[src/rtl/blob_bbox_locator_pkg.sv]
// Shared definitions for the blob bounding-box locator.
// Holds the FSM state encoding, the default coordinate width, the background
// label and the helpers that pack/unpack a {y, x} point into one word.
package blob_bbox_locator_pkg;

  localparam int unsigned CoordWDefault = 16;
  // Widest coordinate the pack/unpack helpers support; callers truncate.
  localparam int unsigned CoordMaxW     = 32;
  localparam int unsigned BgLabel       = 0;

  typedef enum logic [1:0] {
    StIdle   = 2'd0,
    StActive = 2'd1,
    StLatch  = 2'd2
  } state_e;

  typedef logic [2*CoordMaxW-1:0] pt_word_t;

  // Returns {y, x} with x in the low coord_w bits and y directly above it.
  function automatic pt_word_t pack_pt(input logic [CoordMaxW-1:0] y,
                                       input logic [CoordMaxW-1:0] x,
                                       input int unsigned          coord_w);
    pt_word_t w;
    w = (pt_word_t'(y) << coord_w) | pt_word_t'(x);
    return w;
  endfunction

  function automatic logic [CoordMaxW-1:0] unpack_x(input pt_word_t    w,
                                                   input int unsigned coord_w);
    pt_word_t m;
    m = (pt_word_t'(1) << coord_w) - pt_word_t'(1);
    return CoordMaxW'(w & m);
  endfunction

  function automatic logic [CoordMaxW-1:0] unpack_y(input pt_word_t    w,
                                                   input int unsigned coord_w);
    pt_word_t m;
    m = (pt_word_t'(1) << coord_w) - pt_word_t'(1);
    return CoordMaxW'((w >> coord_w) & m);
  endfunction

endpackage

[src/rtl/blob_bbox_locator_if.sv]
// Frame-control, pixel-stream and result bundle of the blob bounding-box locator.
// master: frame source / result reader (drives start, dims, threshold, pixels).
// slave:  the locator (drives busy, done and the published boxes).
interface blob_bbox_locator_if
  import blob_bbox_locator_pkg::*;
#(
  parameter int unsigned N_CLASSES = 3,
  parameter int unsigned LABEL_W   = 2,
  parameter int unsigned COORD_W   = CoordWDefault,
  parameter int unsigned CNT_W     = 24
);

  logic                           start;
  logic [COORD_W-1:0]             columns;
  logic [COORD_W-1:0]             rows;
  logic [CNT_W-1:0]               min_pixels;
  logic                           pix_valid;
  logic [LABEL_W-1:0]             pix_label;
  logic                           busy;
  logic                           done;
  logic [N_CLASSES*2*COORD_W-1:0] out_p1;
  logic [N_CLASSES*2*COORD_W-1:0] out_p2;
  logic [N_CLASSES*CNT_W-1:0]     out_count;
  logic [N_CLASSES-1:0]           out_found;

  modport master (
    output start, columns, rows, min_pixels, pix_valid, pix_label,
    input  busy, done, out_p1, out_p2, out_count, out_found
  );

  modport slave (
    input  start, columns, rows, min_pixels, pix_valid, pix_label,
    output busy, done, out_p1, out_p2, out_count, out_found
  );

endinterface

[src/rtl/bbox_class_acc.sv]
// Per-class accumulator: bounding box extremes and saturating pixel count.
// Ports: clock/reset; clear_i resets the box to empty (min all-ones, max 0,
// count 0) and wins over hit_i; hit_i folds (x_i, y_i) into the box.
// Outputs xmin_o/xmax_o/ymin_o/ymax_o/count_o are the live register values.
module bbox_class_acc #(
  parameter int unsigned COORD_W = 16,
  parameter int unsigned CNT_W   = 24
) (
  input  logic               clock,
  input  logic               reset,
  input  logic               clear_i,
  input  logic               hit_i,
  input  logic [COORD_W-1:0] x_i,
  input  logic [COORD_W-1:0] y_i,
  output logic [COORD_W-1:0] xmin_o,
  output logic [COORD_W-1:0] xmax_o,
  output logic [COORD_W-1:0] ymin_o,
  output logic [COORD_W-1:0] ymax_o,
  output logic [CNT_W-1:0]   count_o
);

  logic [COORD_W-1:0] xmin_q, xmin_d, xmax_q, xmax_d;
  logic [COORD_W-1:0] ymin_q, ymin_d, ymax_q, ymax_d;
  logic [CNT_W-1:0]   count_q, count_d;

  always_comb begin
    xmin_d  = xmin_q;
    xmax_d  = xmax_q;
    ymin_d  = ymin_q;
    ymax_d  = ymax_q;
    count_d = count_q;
    if (clear_i) begin
      xmin_d  = '1;
      ymin_d  = '1;
      xmax_d  = '0;
      ymax_d  = '0;
      count_d = '0;
    end else if (hit_i) begin
      if (x_i < xmin_q) xmin_d = x_i;
      if (x_i > xmax_q) xmax_d = x_i;
      if (y_i < ymin_q) ymin_d = y_i;
      if (y_i > ymax_q) ymax_d = y_i;
      if (count_q != '1) count_d = count_q + CNT_W'(1);
    end
  end

  always_ff @(posedge clock or posedge reset) begin
    if (reset) begin
      xmin_q  <= '1;
      ymin_q  <= '1;
      xmax_q  <= '0;
      ymax_q  <= '0;
      count_q <= '0;
    end else begin
      xmin_q  <= xmin_d;
      ymin_q  <= ymin_d;
      xmax_q  <= xmax_d;
      ymax_q  <= ymax_d;
      count_q <= count_d;
    end
  end

  assign xmin_o  = xmin_q;
  assign xmax_o  = xmax_q;
  assign ymin_o  = ymin_q;
  assign ymax_o  = ymax_q;
  assign count_o = count_q;

endmodule

[src/rtl/blob_bbox_locator.sv]
// Streaming per-class bounding-box locator.
// Consumes one labelled pixel per cycle in raster order, tracks per-class
// box and pixel count, and publishes all boxes with a single-cycle done.
// Ports: clock, reset (async, active high); bus (slave) carries start,
// columns, rows, min_pixels, pix_valid, pix_label in and busy, done,
// out_p1 {ymin,xmin}, out_p2 {ymax,xmax}, out_count, out_found out.
module blob_bbox_locator
  import blob_bbox_locator_pkg::*;
#(
  parameter int unsigned N_CLASSES = 3,
  parameter int unsigned LABEL_W   = 2,
  parameter int unsigned COORD_W   = CoordWDefault,
  parameter int unsigned CNT_W     = 24
) (
  input logic               clock,
  input logic               reset,
  blob_bbox_locator_if.slave bus
);

  localparam int unsigned PtW = 2 * COORD_W;

  state_e             state_q, state_d;
  logic [COORD_W-1:0] cols_q, cols_d, rows_q, rows_d;
  logic [COORD_W-1:0] x_q, x_d, y_q, y_d;
  logic [CNT_W-1:0]   minpix_q, minpix_d;
  logic               busy_q, busy_d, done_q, done_d;

  logic [N_CLASSES*PtW-1:0]   p1_q, p1_d, p2_q, p2_d;
  logic [N_CLASSES*CNT_W-1:0] cnt_q, cnt_d;
  logic [N_CLASSES-1:0]       found_q, found_d;

  logic                 load, acc_clear, pix_take;
  logic [N_CLASSES-1:0] hit;

  logic [COORD_W-1:0] xmin [N_CLASSES];
  logic [COORD_W-1:0] xmax [N_CLASSES];
  logic [COORD_W-1:0] ymin [N_CLASSES];
  logic [COORD_W-1:0] ymax [N_CLASSES];
  logic [CNT_W-1:0]   count [N_CLASSES];

  // FSM and raster counters. A start with a valid geometry always (re)loads,
  // so a start during ACTIVE drops the current pixel and aborts that frame.
  always_comb begin
    state_d   = state_q;
    cols_d    = cols_q;
    rows_d    = rows_q;
    minpix_d  = minpix_q;
    x_d       = x_q;
    y_d       = y_q;
    load      = 1'b0;
    pix_take  = 1'b0;
    unique case (state_q)
      StIdle: begin
        if (bus.start && bus.columns != '0 && bus.rows != '0) begin
          load    = 1'b1;
          state_d = StActive;
        end
      end
      StActive: begin
        if (bus.start && bus.columns != '0 && bus.rows != '0) begin
          load = 1'b1;
        end else if (bus.pix_valid) begin
          pix_take = 1'b1;
          if (x_q == cols_q - COORD_W'(1)) begin
            x_d = '0;
            if (y_q == rows_q - COORD_W'(1)) state_d = StLatch;
            else                             y_d     = y_q + COORD_W'(1);
          end else begin
            x_d = x_q + COORD_W'(1);
          end
        end
      end
      StLatch: state_d = StIdle;
      default: state_d = StIdle;
    endcase
    if (load) begin
      cols_d   = bus.columns;
      rows_d   = bus.rows;
      minpix_d = bus.min_pixels;
      x_d      = '0;
      y_d      = '0;
    end
    acc_clear = load;
    // Busy stays up through the done cycle.
    busy_d = (state_d != StIdle) || (state_q == StLatch);
  end

  always_comb begin
    hit = '0;
    for (int c = 0; c < N_CLASSES; c++) begin
      hit[c] = pix_take && (bus.pix_label != LABEL_W'(BgLabel)) &&
               (bus.pix_label == LABEL_W'(c + 1));
    end
  end

  for (genvar c = 0; c < N_CLASSES; c++) begin : g_cls
    bbox_class_acc #(
      .COORD_W (COORD_W),
      .CNT_W   (CNT_W)
    ) u_acc (
      .clock   (clock),
      .reset   (reset),
      .clear_i (acc_clear),
      .hit_i   (hit[c]),
      .x_i     (x_q),
      .y_i     (y_q),
      .xmin_o  (xmin[c]),
      .xmax_o  (xmax[c]),
      .ymin_o  (ymin[c]),
      .ymax_o  (ymax[c]),
      .count_o (count[c])
    );
  end

  // Result publication: accumulators are final once LATCH is reached.
  always_comb begin
    p1_d    = p1_q;
    p2_d    = p2_q;
    cnt_d   = cnt_q;
    found_d = found_q;
    done_d  = 1'b0;
    if (state_q == StLatch) begin
      done_d = 1'b1;
      for (int c = 0; c < N_CLASSES; c++) begin
        if (count[c] != '0) begin
          p1_d[c*PtW +: PtW] = PtW'(pack_pt(CoordMaxW'(ymin[c]), CoordMaxW'(xmin[c]), COORD_W));
          p2_d[c*PtW +: PtW] = PtW'(pack_pt(CoordMaxW'(ymax[c]), CoordMaxW'(xmax[c]), COORD_W));
        end else begin
          p1_d[c*PtW +: PtW] = '0;
          p2_d[c*PtW +: PtW] = '0;
        end
        cnt_d[c*CNT_W +: CNT_W] = count[c];
        found_d[c] = (count[c] != '0) && (count[c] >= minpix_q);
      end
    end
  end

  always_ff @(posedge clock or posedge reset) begin
    if (reset) begin
      state_q  <= StIdle;
      cols_q   <= '0;
      rows_q   <= '0;
      minpix_q <= '0;
      x_q      <= '0;
      y_q      <= '0;
      busy_q   <= 1'b0;
      done_q   <= 1'b0;
      p1_q     <= '0;
      p2_q     <= '0;
      cnt_q    <= '0;
      found_q  <= '0;
    end else begin
      state_q  <= state_d;
      cols_q   <= cols_d;
      rows_q   <= rows_d;
      minpix_q <= minpix_d;
      x_q      <= x_d;
      y_q      <= y_d;
      busy_q   <= busy_d;
      done_q   <= done_d;
      p1_q     <= p1_d;
      p2_q     <= p2_d;
      cnt_q    <= cnt_d;
      found_q  <= found_d;
    end
  end

  assign bus.busy      = busy_q;
  assign bus.done      = done_q;
  assign bus.out_p1    = p1_q;
  assign bus.out_p2    = p2_q;
  assign bus.out_count = cnt_q;
  assign bus.out_found = found_q;

endmodule

[src/flat_wrapper.sv]
// flat-port wrapper written by rule: the top's interface ports become plain ports
module blob_bbox_locator_flat import blob_bbox_locator_pkg::*;
#(
  parameter int unsigned N_CLASSES = 3,
  parameter int unsigned LABEL_W   = 2,
  parameter int unsigned COORD_W   = CoordWDefault,
  parameter int unsigned CNT_W     = 24
)
  (clock, reset, bus_start, bus_columns, bus_rows, bus_min_pixels, bus_pix_valid, bus_pix_label, bus_busy, bus_done, bus_out_p1, bus_out_p2, bus_out_count, bus_out_found);
  blob_bbox_locator_if #(.N_CLASSES(N_CLASSES), .LABEL_W(LABEL_W), .COORD_W(COORD_W), .CNT_W(CNT_W)) bus_i ();
  input logic clock;
  input logic reset;
  input wire logic [$bits(bus_i.start)-1:0] bus_start;
  input wire logic [$bits(bus_i.columns)-1:0] bus_columns;
  input wire logic [$bits(bus_i.rows)-1:0] bus_rows;
  input wire logic [$bits(bus_i.min_pixels)-1:0] bus_min_pixels;
  input wire logic [$bits(bus_i.pix_valid)-1:0] bus_pix_valid;
  input wire logic [$bits(bus_i.pix_label)-1:0] bus_pix_label;
  output wire logic [$bits(bus_i.busy)-1:0] bus_busy;
  output wire logic [$bits(bus_i.done)-1:0] bus_done;
  output wire logic [$bits(bus_i.out_p1)-1:0] bus_out_p1;
  output wire logic [$bits(bus_i.out_p2)-1:0] bus_out_p2;
  output wire logic [$bits(bus_i.out_count)-1:0] bus_out_count;
  output wire logic [$bits(bus_i.out_found)-1:0] bus_out_found;
  assign bus_i.start = bus_start;
  assign bus_i.columns = bus_columns;
  assign bus_i.rows = bus_rows;
  assign bus_i.min_pixels = bus_min_pixels;
  assign bus_i.pix_valid = bus_pix_valid;
  assign bus_i.pix_label = bus_pix_label;
  assign bus_busy = bus_i.busy;
  assign bus_done = bus_i.done;
  assign bus_out_p1 = bus_i.out_p1;
  assign bus_out_p2 = bus_i.out_p2;
  assign bus_out_count = bus_i.out_count;
  assign bus_out_found = bus_i.out_found;
  blob_bbox_locator #(.N_CLASSES(N_CLASSES), .LABEL_W(LABEL_W), .COORD_W(COORD_W), .CNT_W(CNT_W)) u_core (.clock(clock), .reset(reset), .bus(bus_i));
endmodule
[config.mk]
export PLATFORM = asap7
export DESIGN_NAME = blob_bbox_locator_flat
export DESIGN_NICKNAME = d
export VERILOG_FILES = /design/src/rtl/blob_bbox_locator_pkg.sv /design/src/rtl/blob_bbox_locator_if.sv /design/src/rtl/bbox_class_acc.sv /design/src/rtl/blob_bbox_locator.sv /design/src/flat_wrapper.sv
export SDC_FILE = /design/constraint.sdc
export NUM_CORES = 2
export LEC_CHECK = 0
export BUFFER_PORTS_ARGS = -buffer_cell BUFx2_ASAP7_75t_R
export CORE_ASPECT_RATIO = 1.5
export CORE_MARGIN = 1
export CORE_UTILIZATION = 50
export CORNER = TC
export DETAILED_ROUTE_END_ITERATION = 12
export PLACE_DENSITY = 0.73
export REMOVE_ABC_BUFFERS = 1
export SLEW_MARGIN = 20
export SYNTH_ARGS = -nofsm -noshare
export SYNTH_HDL_FRONTEND = slang
export SYNTH_HIERARCHICAL = 1
export SYNTH_MINIMUM_KEEP_SIZE = 0
export SYNTH_SLANG_ARGS = --single-unit
[constraint.sdc]
# times in ps, capacitances in fF
create_clock -name clock -period 1100 [get_ports clock]
set_clock_uncertainty 10 [all_clocks]
set_input_delay 220 -clock clock [delete_from_list [all_inputs] [get_ports clock]]
set_output_delay 220 -clock clock [all_outputs]
set_load 0.5 [all_outputs]
### Yosys cells after proc, flatten, opt, wreduce, memory -nomap -nowiden

Index checks and enable logic that the tools add are counted.
Widths: inputs -> output; s select.

* register bits: 623
* output and inout port bits: 269
* word-level logic and storage cells: 198
* input bits: 62

* add/subtract/negate cells: 7
* order comparisons: 15
* mux-type cells: 74
* bitwise operators: 6
* equal/unequal tests: 12
* reductions and logical operators: 57

Operators with widths (number)
* $mux 16: 47
* $mux 24: 9
* $mux 32: 6
* $or 32x16->32: 6
* $gt 16x16->1: 6
* $lt 16x16->1: 6
* $add 24x1->24 const B: 3
* $ge 24x24->1: 3
* $ne 24x24->1 const B: 3
* $reduce_bool 24->1: 3
* $reduce_bool 2->1: 23
* $add 16x1->16 const B: 2
* $eq 16x16->1: 2
* $reduce_bool 16->1: 2
* $sub 16x1->16 const B: 2
* $reduce_and 2->1: 15
* $mux 2: 5
* $logic_and 1x1->1: 9
* $eq 2x2->1 const B: 3
* $mux 1: 6
* $reduce_and 5->1: 1
* $eq 2x1->1 const B: 2
* $ne 2x1->1 const B: 2
* $pmux 2 s2: 1
* 4 further kinds: 4

### Depth between registers and ports, before layout

* depth after elaboration: 9
* depth in mapped cells: 12

### Modules after synthesis

The synthesis kept the hierarchy.

Modules (own cells, without submodules)
* bbox_class_acc: times used 3, cells an instance 673, area each 93.531 um2, seq. area each 33.359 um2
* blob_bbox_locator: times used 1, cells an instance 1724, area each 265.006 um2, seq. area each 136.090 um2

### Worst setup path after synthesis

OpenSTA, ideal clock, no wires.

* kind: input to register
* from: input bus_columns[7]
* to: register u_core.g_cls[0].u_acc.xmax_q[1]
* setup time: 18.7 ps
* path slack: 519.2 ps
* stages on the path: 11
* data arrival time: 552.0 ps
* path through: OR4x1 -> NOR2x1 -> AO221x1 -> BUFx2 -> INVx1 -> BUFx2 -> BUFx2 -> INVx1 -> BUFx2 -> AND4x2 -> AO21x2

* elaborated cells between the ends (all ways): 13

RTL lines
* from (decl): line flat_wrapper.sv:14 `input wire logic [$bits(bus_i.columns)-1:0] bus_columns;`
* $reduce_bool 16->1 (*): line blob_bbox_locator.sv:54, blob_bbox_locator.sv:60
* $logic_and 1x1->1 (*) (2 in a row): line blob_bbox_locator.sv:54, blob_bbox_locator.sv:60
* $mux 1 (*): line blob_bbox_locator.sv:54, blob_bbox_locator.sv:60
* $mux 1 (*)
* via u_core.acc_clear: line blob_bbox_locator.sv:32 `logic load, acc_clear, pix_take;`
* $reduce_bool 2->1 (no source line)
* $reduce_and 2->1 (no source line)
* to (signal assigned): line bbox_class_acc.sv:57 `xmax_q <= xmax_d;`
* to (decl): line bbox_class_acc.sv:22 `logic [COORD_W-1:0] xmin_q, xmin_d, xmax_q, xmax_d;`

Mark *: on every way through the listed nets, which the timed path passes. The rest lies on a longest branch.
A chain may end at the register's enable or synchronous reset.

### Worst setup path in the final report

* from: input bus_columns[13]
* to: register u_core.g_cls[1].u_acc.ymax_q[8]

* longest elaborated chain between the ends: 9
* elaborated cells between the ends (all ways): 13

RTL lines
* $reduce_bool 16->1 (*): line blob_bbox_locator.sv:54, blob_bbox_locator.sv:60
* $logic_and 1x1->1 (*) (2 in a row): line blob_bbox_locator.sv:54, blob_bbox_locator.sv:60
* $mux 1: line blob_bbox_locator.sv:60 `if (bus.start && bus.columns != '0 && bus.rows != '0) begin`
* $mux 1: line blob_bbox_locator.sv:52 `unique case (state_q)`
* $logic_and 1x1->1 (2 in a row): line blob_bbox_locator.sv:91 `hit[c] = pix_take && (bus.pix_label != LABEL_W'(BgLabel)) &&`
* $reduce_bool 2->1 (no source line)
* $reduce_and 2->1 (no source line)
* to (signal assigned): line bbox_class_acc.sv:58 `ymax_q <= ymax_d;`
* to (decl): line bbox_class_acc.sv:23 `logic [COORD_W-1:0] ymin_q, ymin_d, ymax_q, ymax_d;`

Mark *: on every way between the ends. The rest lies on a longest branch, timed or not.

==> results.cfg <==
[run_status]
status = finished, final reports clean

[clocking]
clock_sinks = 623
clk_latency_ps = 96
cts_max_level = 2
clock_path_buffers = 3
clk_pin_slew_worst_paths_ps = 17
cts_hold_buf = 0
cts-buffers-inserted = 35
cts_setup_buffers = 0
cts_resized = 0
tritoncts = done
cts_root_buffer = BUFx8

[timing]
min_period_ps = 661
setup-tns-final_ps = 0
drv_slew = 0
hold_viol = 0
setup_viol = 0
maxSlewHeadroom = 0.238
hold_ws_ps = 53.6
max_freq_mhz = 1510
period_share = 0.600
rsz0062_at_grt = false
worst_slew_pin_slew_ps = 244

[power]
p_sw_w = 0.000323
pwr-share-clk = 0.472
p_int_w = 0.000714
vdd_drop_max_uv = 2000
pwr-share-seq = 0.427
power.density_nw_per_um2 = 1720
p_leak_nw = 489
p_comb_frac = 0.101
power_w = 0.00104
swShare = 0.311

[setup_path]
path_cells = BUFx2 > OR4x1 > NOR2x1 > AO221x2 > INVx4 > INVx2 > BUFx3 > AND2x2 > AO21x2
crit_fanout = 55
crit_arrival_ps = 723
crit_path_end_kind = flip-flop
slowest_delay_ps = 113
start_kind = input pin
cpMaxStageDelayCell = INVx2
cp.required_ps = 1162
crit_type = in2reg

[drt]
drc = 0
antenna_left = 0
wl_m4_um = 1530
vias = 38385
routed_wirelength_um = 12800
first_iter_violations = 927
wire_per_inst_um = 2.59
viasPerCell = 7.80
m3_length_um = 6470
first_pass_iters = 4
m2Wirelength_um = 4490

[grt]
grt_usage = 0.121
grt_pass1_wl_um = 19200
gr-total-overflow = 0
grt_pass1_vias = 33866
grt_max_degree = 111

[synth]
syn_avg_cell_area_um2 = 0.146
synth_warnings = 36
synth-seq-area-share = 0.433
netlist_area_um2 = 546
synthFlopType = DFFASRHQNx1
ys_ff_latch = 623
synthArstFlopShare = 1.00
synth_cell_types = 52
postSynthCellCount = 3743

[floorplan]
initial_core_util = 0.504
core_um2 = 1080
row_count = 149
num_io_pins = 331
die_x_um = 29.0
die_height_um = 42.5
dieArea_um2 = 1230

[layout]
syn2layout_area_growth_pct = 10.7
final_util = 0.558
antenna_cells = 0
drive_above_1_share = 0.337
stdcell_area_um2 = 604
fin_nets = 4589

[placed_design]
gp_congestion = 0.597
dp_hpwl_um = 9050
numPortBuffers = 330
place_area_um2 = 590

[worst_hold_path]
hp-class = reg2reg

[job]
drv_cap = 0
-- worst paths after layout --
path,start,end,slack (ps),cells after the start
max reg2reg,u_core/state_q[1]$_DFF_PP0_,u_core/bus.out_found[1]$_DFFE_PP0P_,457,7
min in group asynchronous,reset,u_core/g_cls[2].u_acc/ymax_o[0]$_DFFE_PP0P_,168,2
max in group asynchronous,reset,u_core/g_cls[0].u_acc/xmin_o[5]$_DFFE_PP1P_,692,3
min reg2reg,u_core/g_cls[1].u_acc/count_o[23]$_DFFE_PP0P_,u_core/g_cls[1].u_acc/count_o[23]$_DFFE_PP0P_,54,1
min,u_core/g_cls[1].u_acc/count_o[23]$_DFFE_PP0P_,u_core/g_cls[1].u_acc/count_o[23]$_DFFE_PP0P_,54,1
max,bus_columns[13],u_core/g_cls[1].u_acc/ymax_o[8]$_DFFE_PP0P_,439,9
-- power by group through the flow --
stage / logic (W) / clock network (W) / registers (W)
floorplan: 0.0000891 / 0 / 0.000450
global placement: 0.000103 / 0 / 0.000454
detailed placement: 0.000103 / 0 / 0.000454
CTS: 0.000103 / 0.000494 / 0.000444
global route: 0.000110 / 0.000511 / 0.000443
finish: 0.000104 / 0.000489 / 0.000443
-- state kept, by name (all words and copies together) (netlist names), 24 cells and up --
signal                      cells
u_core/bus.out_count           72
u_core/bus.out_p1              96
u_core/bus.out_p2              96
u_core/g_cls.u_acc/count_o     72
u_core/g_cls.u_acc/xmax_o      48
u_core/g_cls.u_acc/xmin_o      48
u_core/g_cls.u_acc/ymax_o      48
u_core/g_cls.u_acc/ymin_o      48
u_core/minpix_q                24
-- cell families (layout without fill, tap and decap cells) --
logic type	count (synthesis)	after routing	synth area share
buffers and inverters	855	1044	0.0893
flip-flops	623	623	0.433
other	4	623	0.000321
XOR/XNOR	203	203	0.0603
adder cells (fa/ha/maj)	52	52	0.0125
AND/OR/NAND/NOR	1004	1004	0.175
AO/OA/AOI/OAI	1002	1002	0.230
-- critical path: cells and delay by family --
family | cells | cell delay [ps]
AOI/OAI and AO/OA | 2 | 111
buffers and inverters | 4 | 259
and+or+nand+nor | 3 | 97
-- Yosys cell counts (35+ instances only) --
master       number  area share
AND2x2          242       0.039
AND3x1           66       0.011
AND4x1           71       0.013
AO211x2          55       0.024
AO21x1          102       0.016
AO21x2           65       0.012
AO22x1          253       0.061
BUFx2           163       0.022
BUFx3            35      0.0056
BUFx6f           41       0.011
DFFASRHQNx1     623        0.43
INVx1           610       0.049
MAJx2            52       0.013
NAND2x1          94       0.015
NOR2x1          135       0.022
OA211x2         106       0.023
OA21x2          227       0.042
OA22x2           39       0.010
OR2x2            45      0.0072
OR3x1           173       0.028
OR4x1            65       0.012
XNOR2x2          70       0.021
XOR2x2          110       0.032
-- layer usage --
metal  vias to the layer above  part of all wire  track usage
M1                       13697                 -            -
M2                       21824              0.35        0.284
M3                        2664              0.51        0.256
M4                         198              0.12       0.0329
M5                           2             0.021       0.0186
M6                           0                 0            0
M7                           -                 0            0
-- final cells by class --
type                    count  area [um2]
inverters                 610        26.9
tie cells                 623        27.3
fillers                  5669         478
multi-input cells        2261         261
clock inverters            11       0.875
well taps                 373        10.9
repair buffers            373        28.4
flip-flops and latches    623         236
clock buffers              50        13.0
-- metrics by stage --
step	worst slack, ps	cells
floorplan	-1217	4117
global placement	355	4861
detailed placement	350	4861
CTS	453	4922
global route	427	4924
finish	439	4924
-- placed cells by master, fill, tap and decap left out, types with 55 or more instances in the layout --
master | Yosys | layout
INVx1 | 610 | 600
TIEHIx1 | 4 | 623
AND3x1 | 66 | 66
OA211x2 | 106 | 106
OA21x2 | 227 | 227
NOR2x1 | 135 | 135
AO21x2 | 65 | 65
NAND2x1 | 94 | 94
AND2x2 | 242 | 242
AO22x1 | 253 | 253
BUFx2 | 163 | 335
DFFASRHQNx1 | 623 | 623
XOR2x2 | 110 | 110
OR4x1 | 65 | 65
OR3x1 | 173 | 173
AO211x2 | 55 | 55
AO21x1 | 102 | 102
XNOR2x2 | 70 | 70
AND4x1 | 71 | 71
Power figures use the tool's default switching activity.
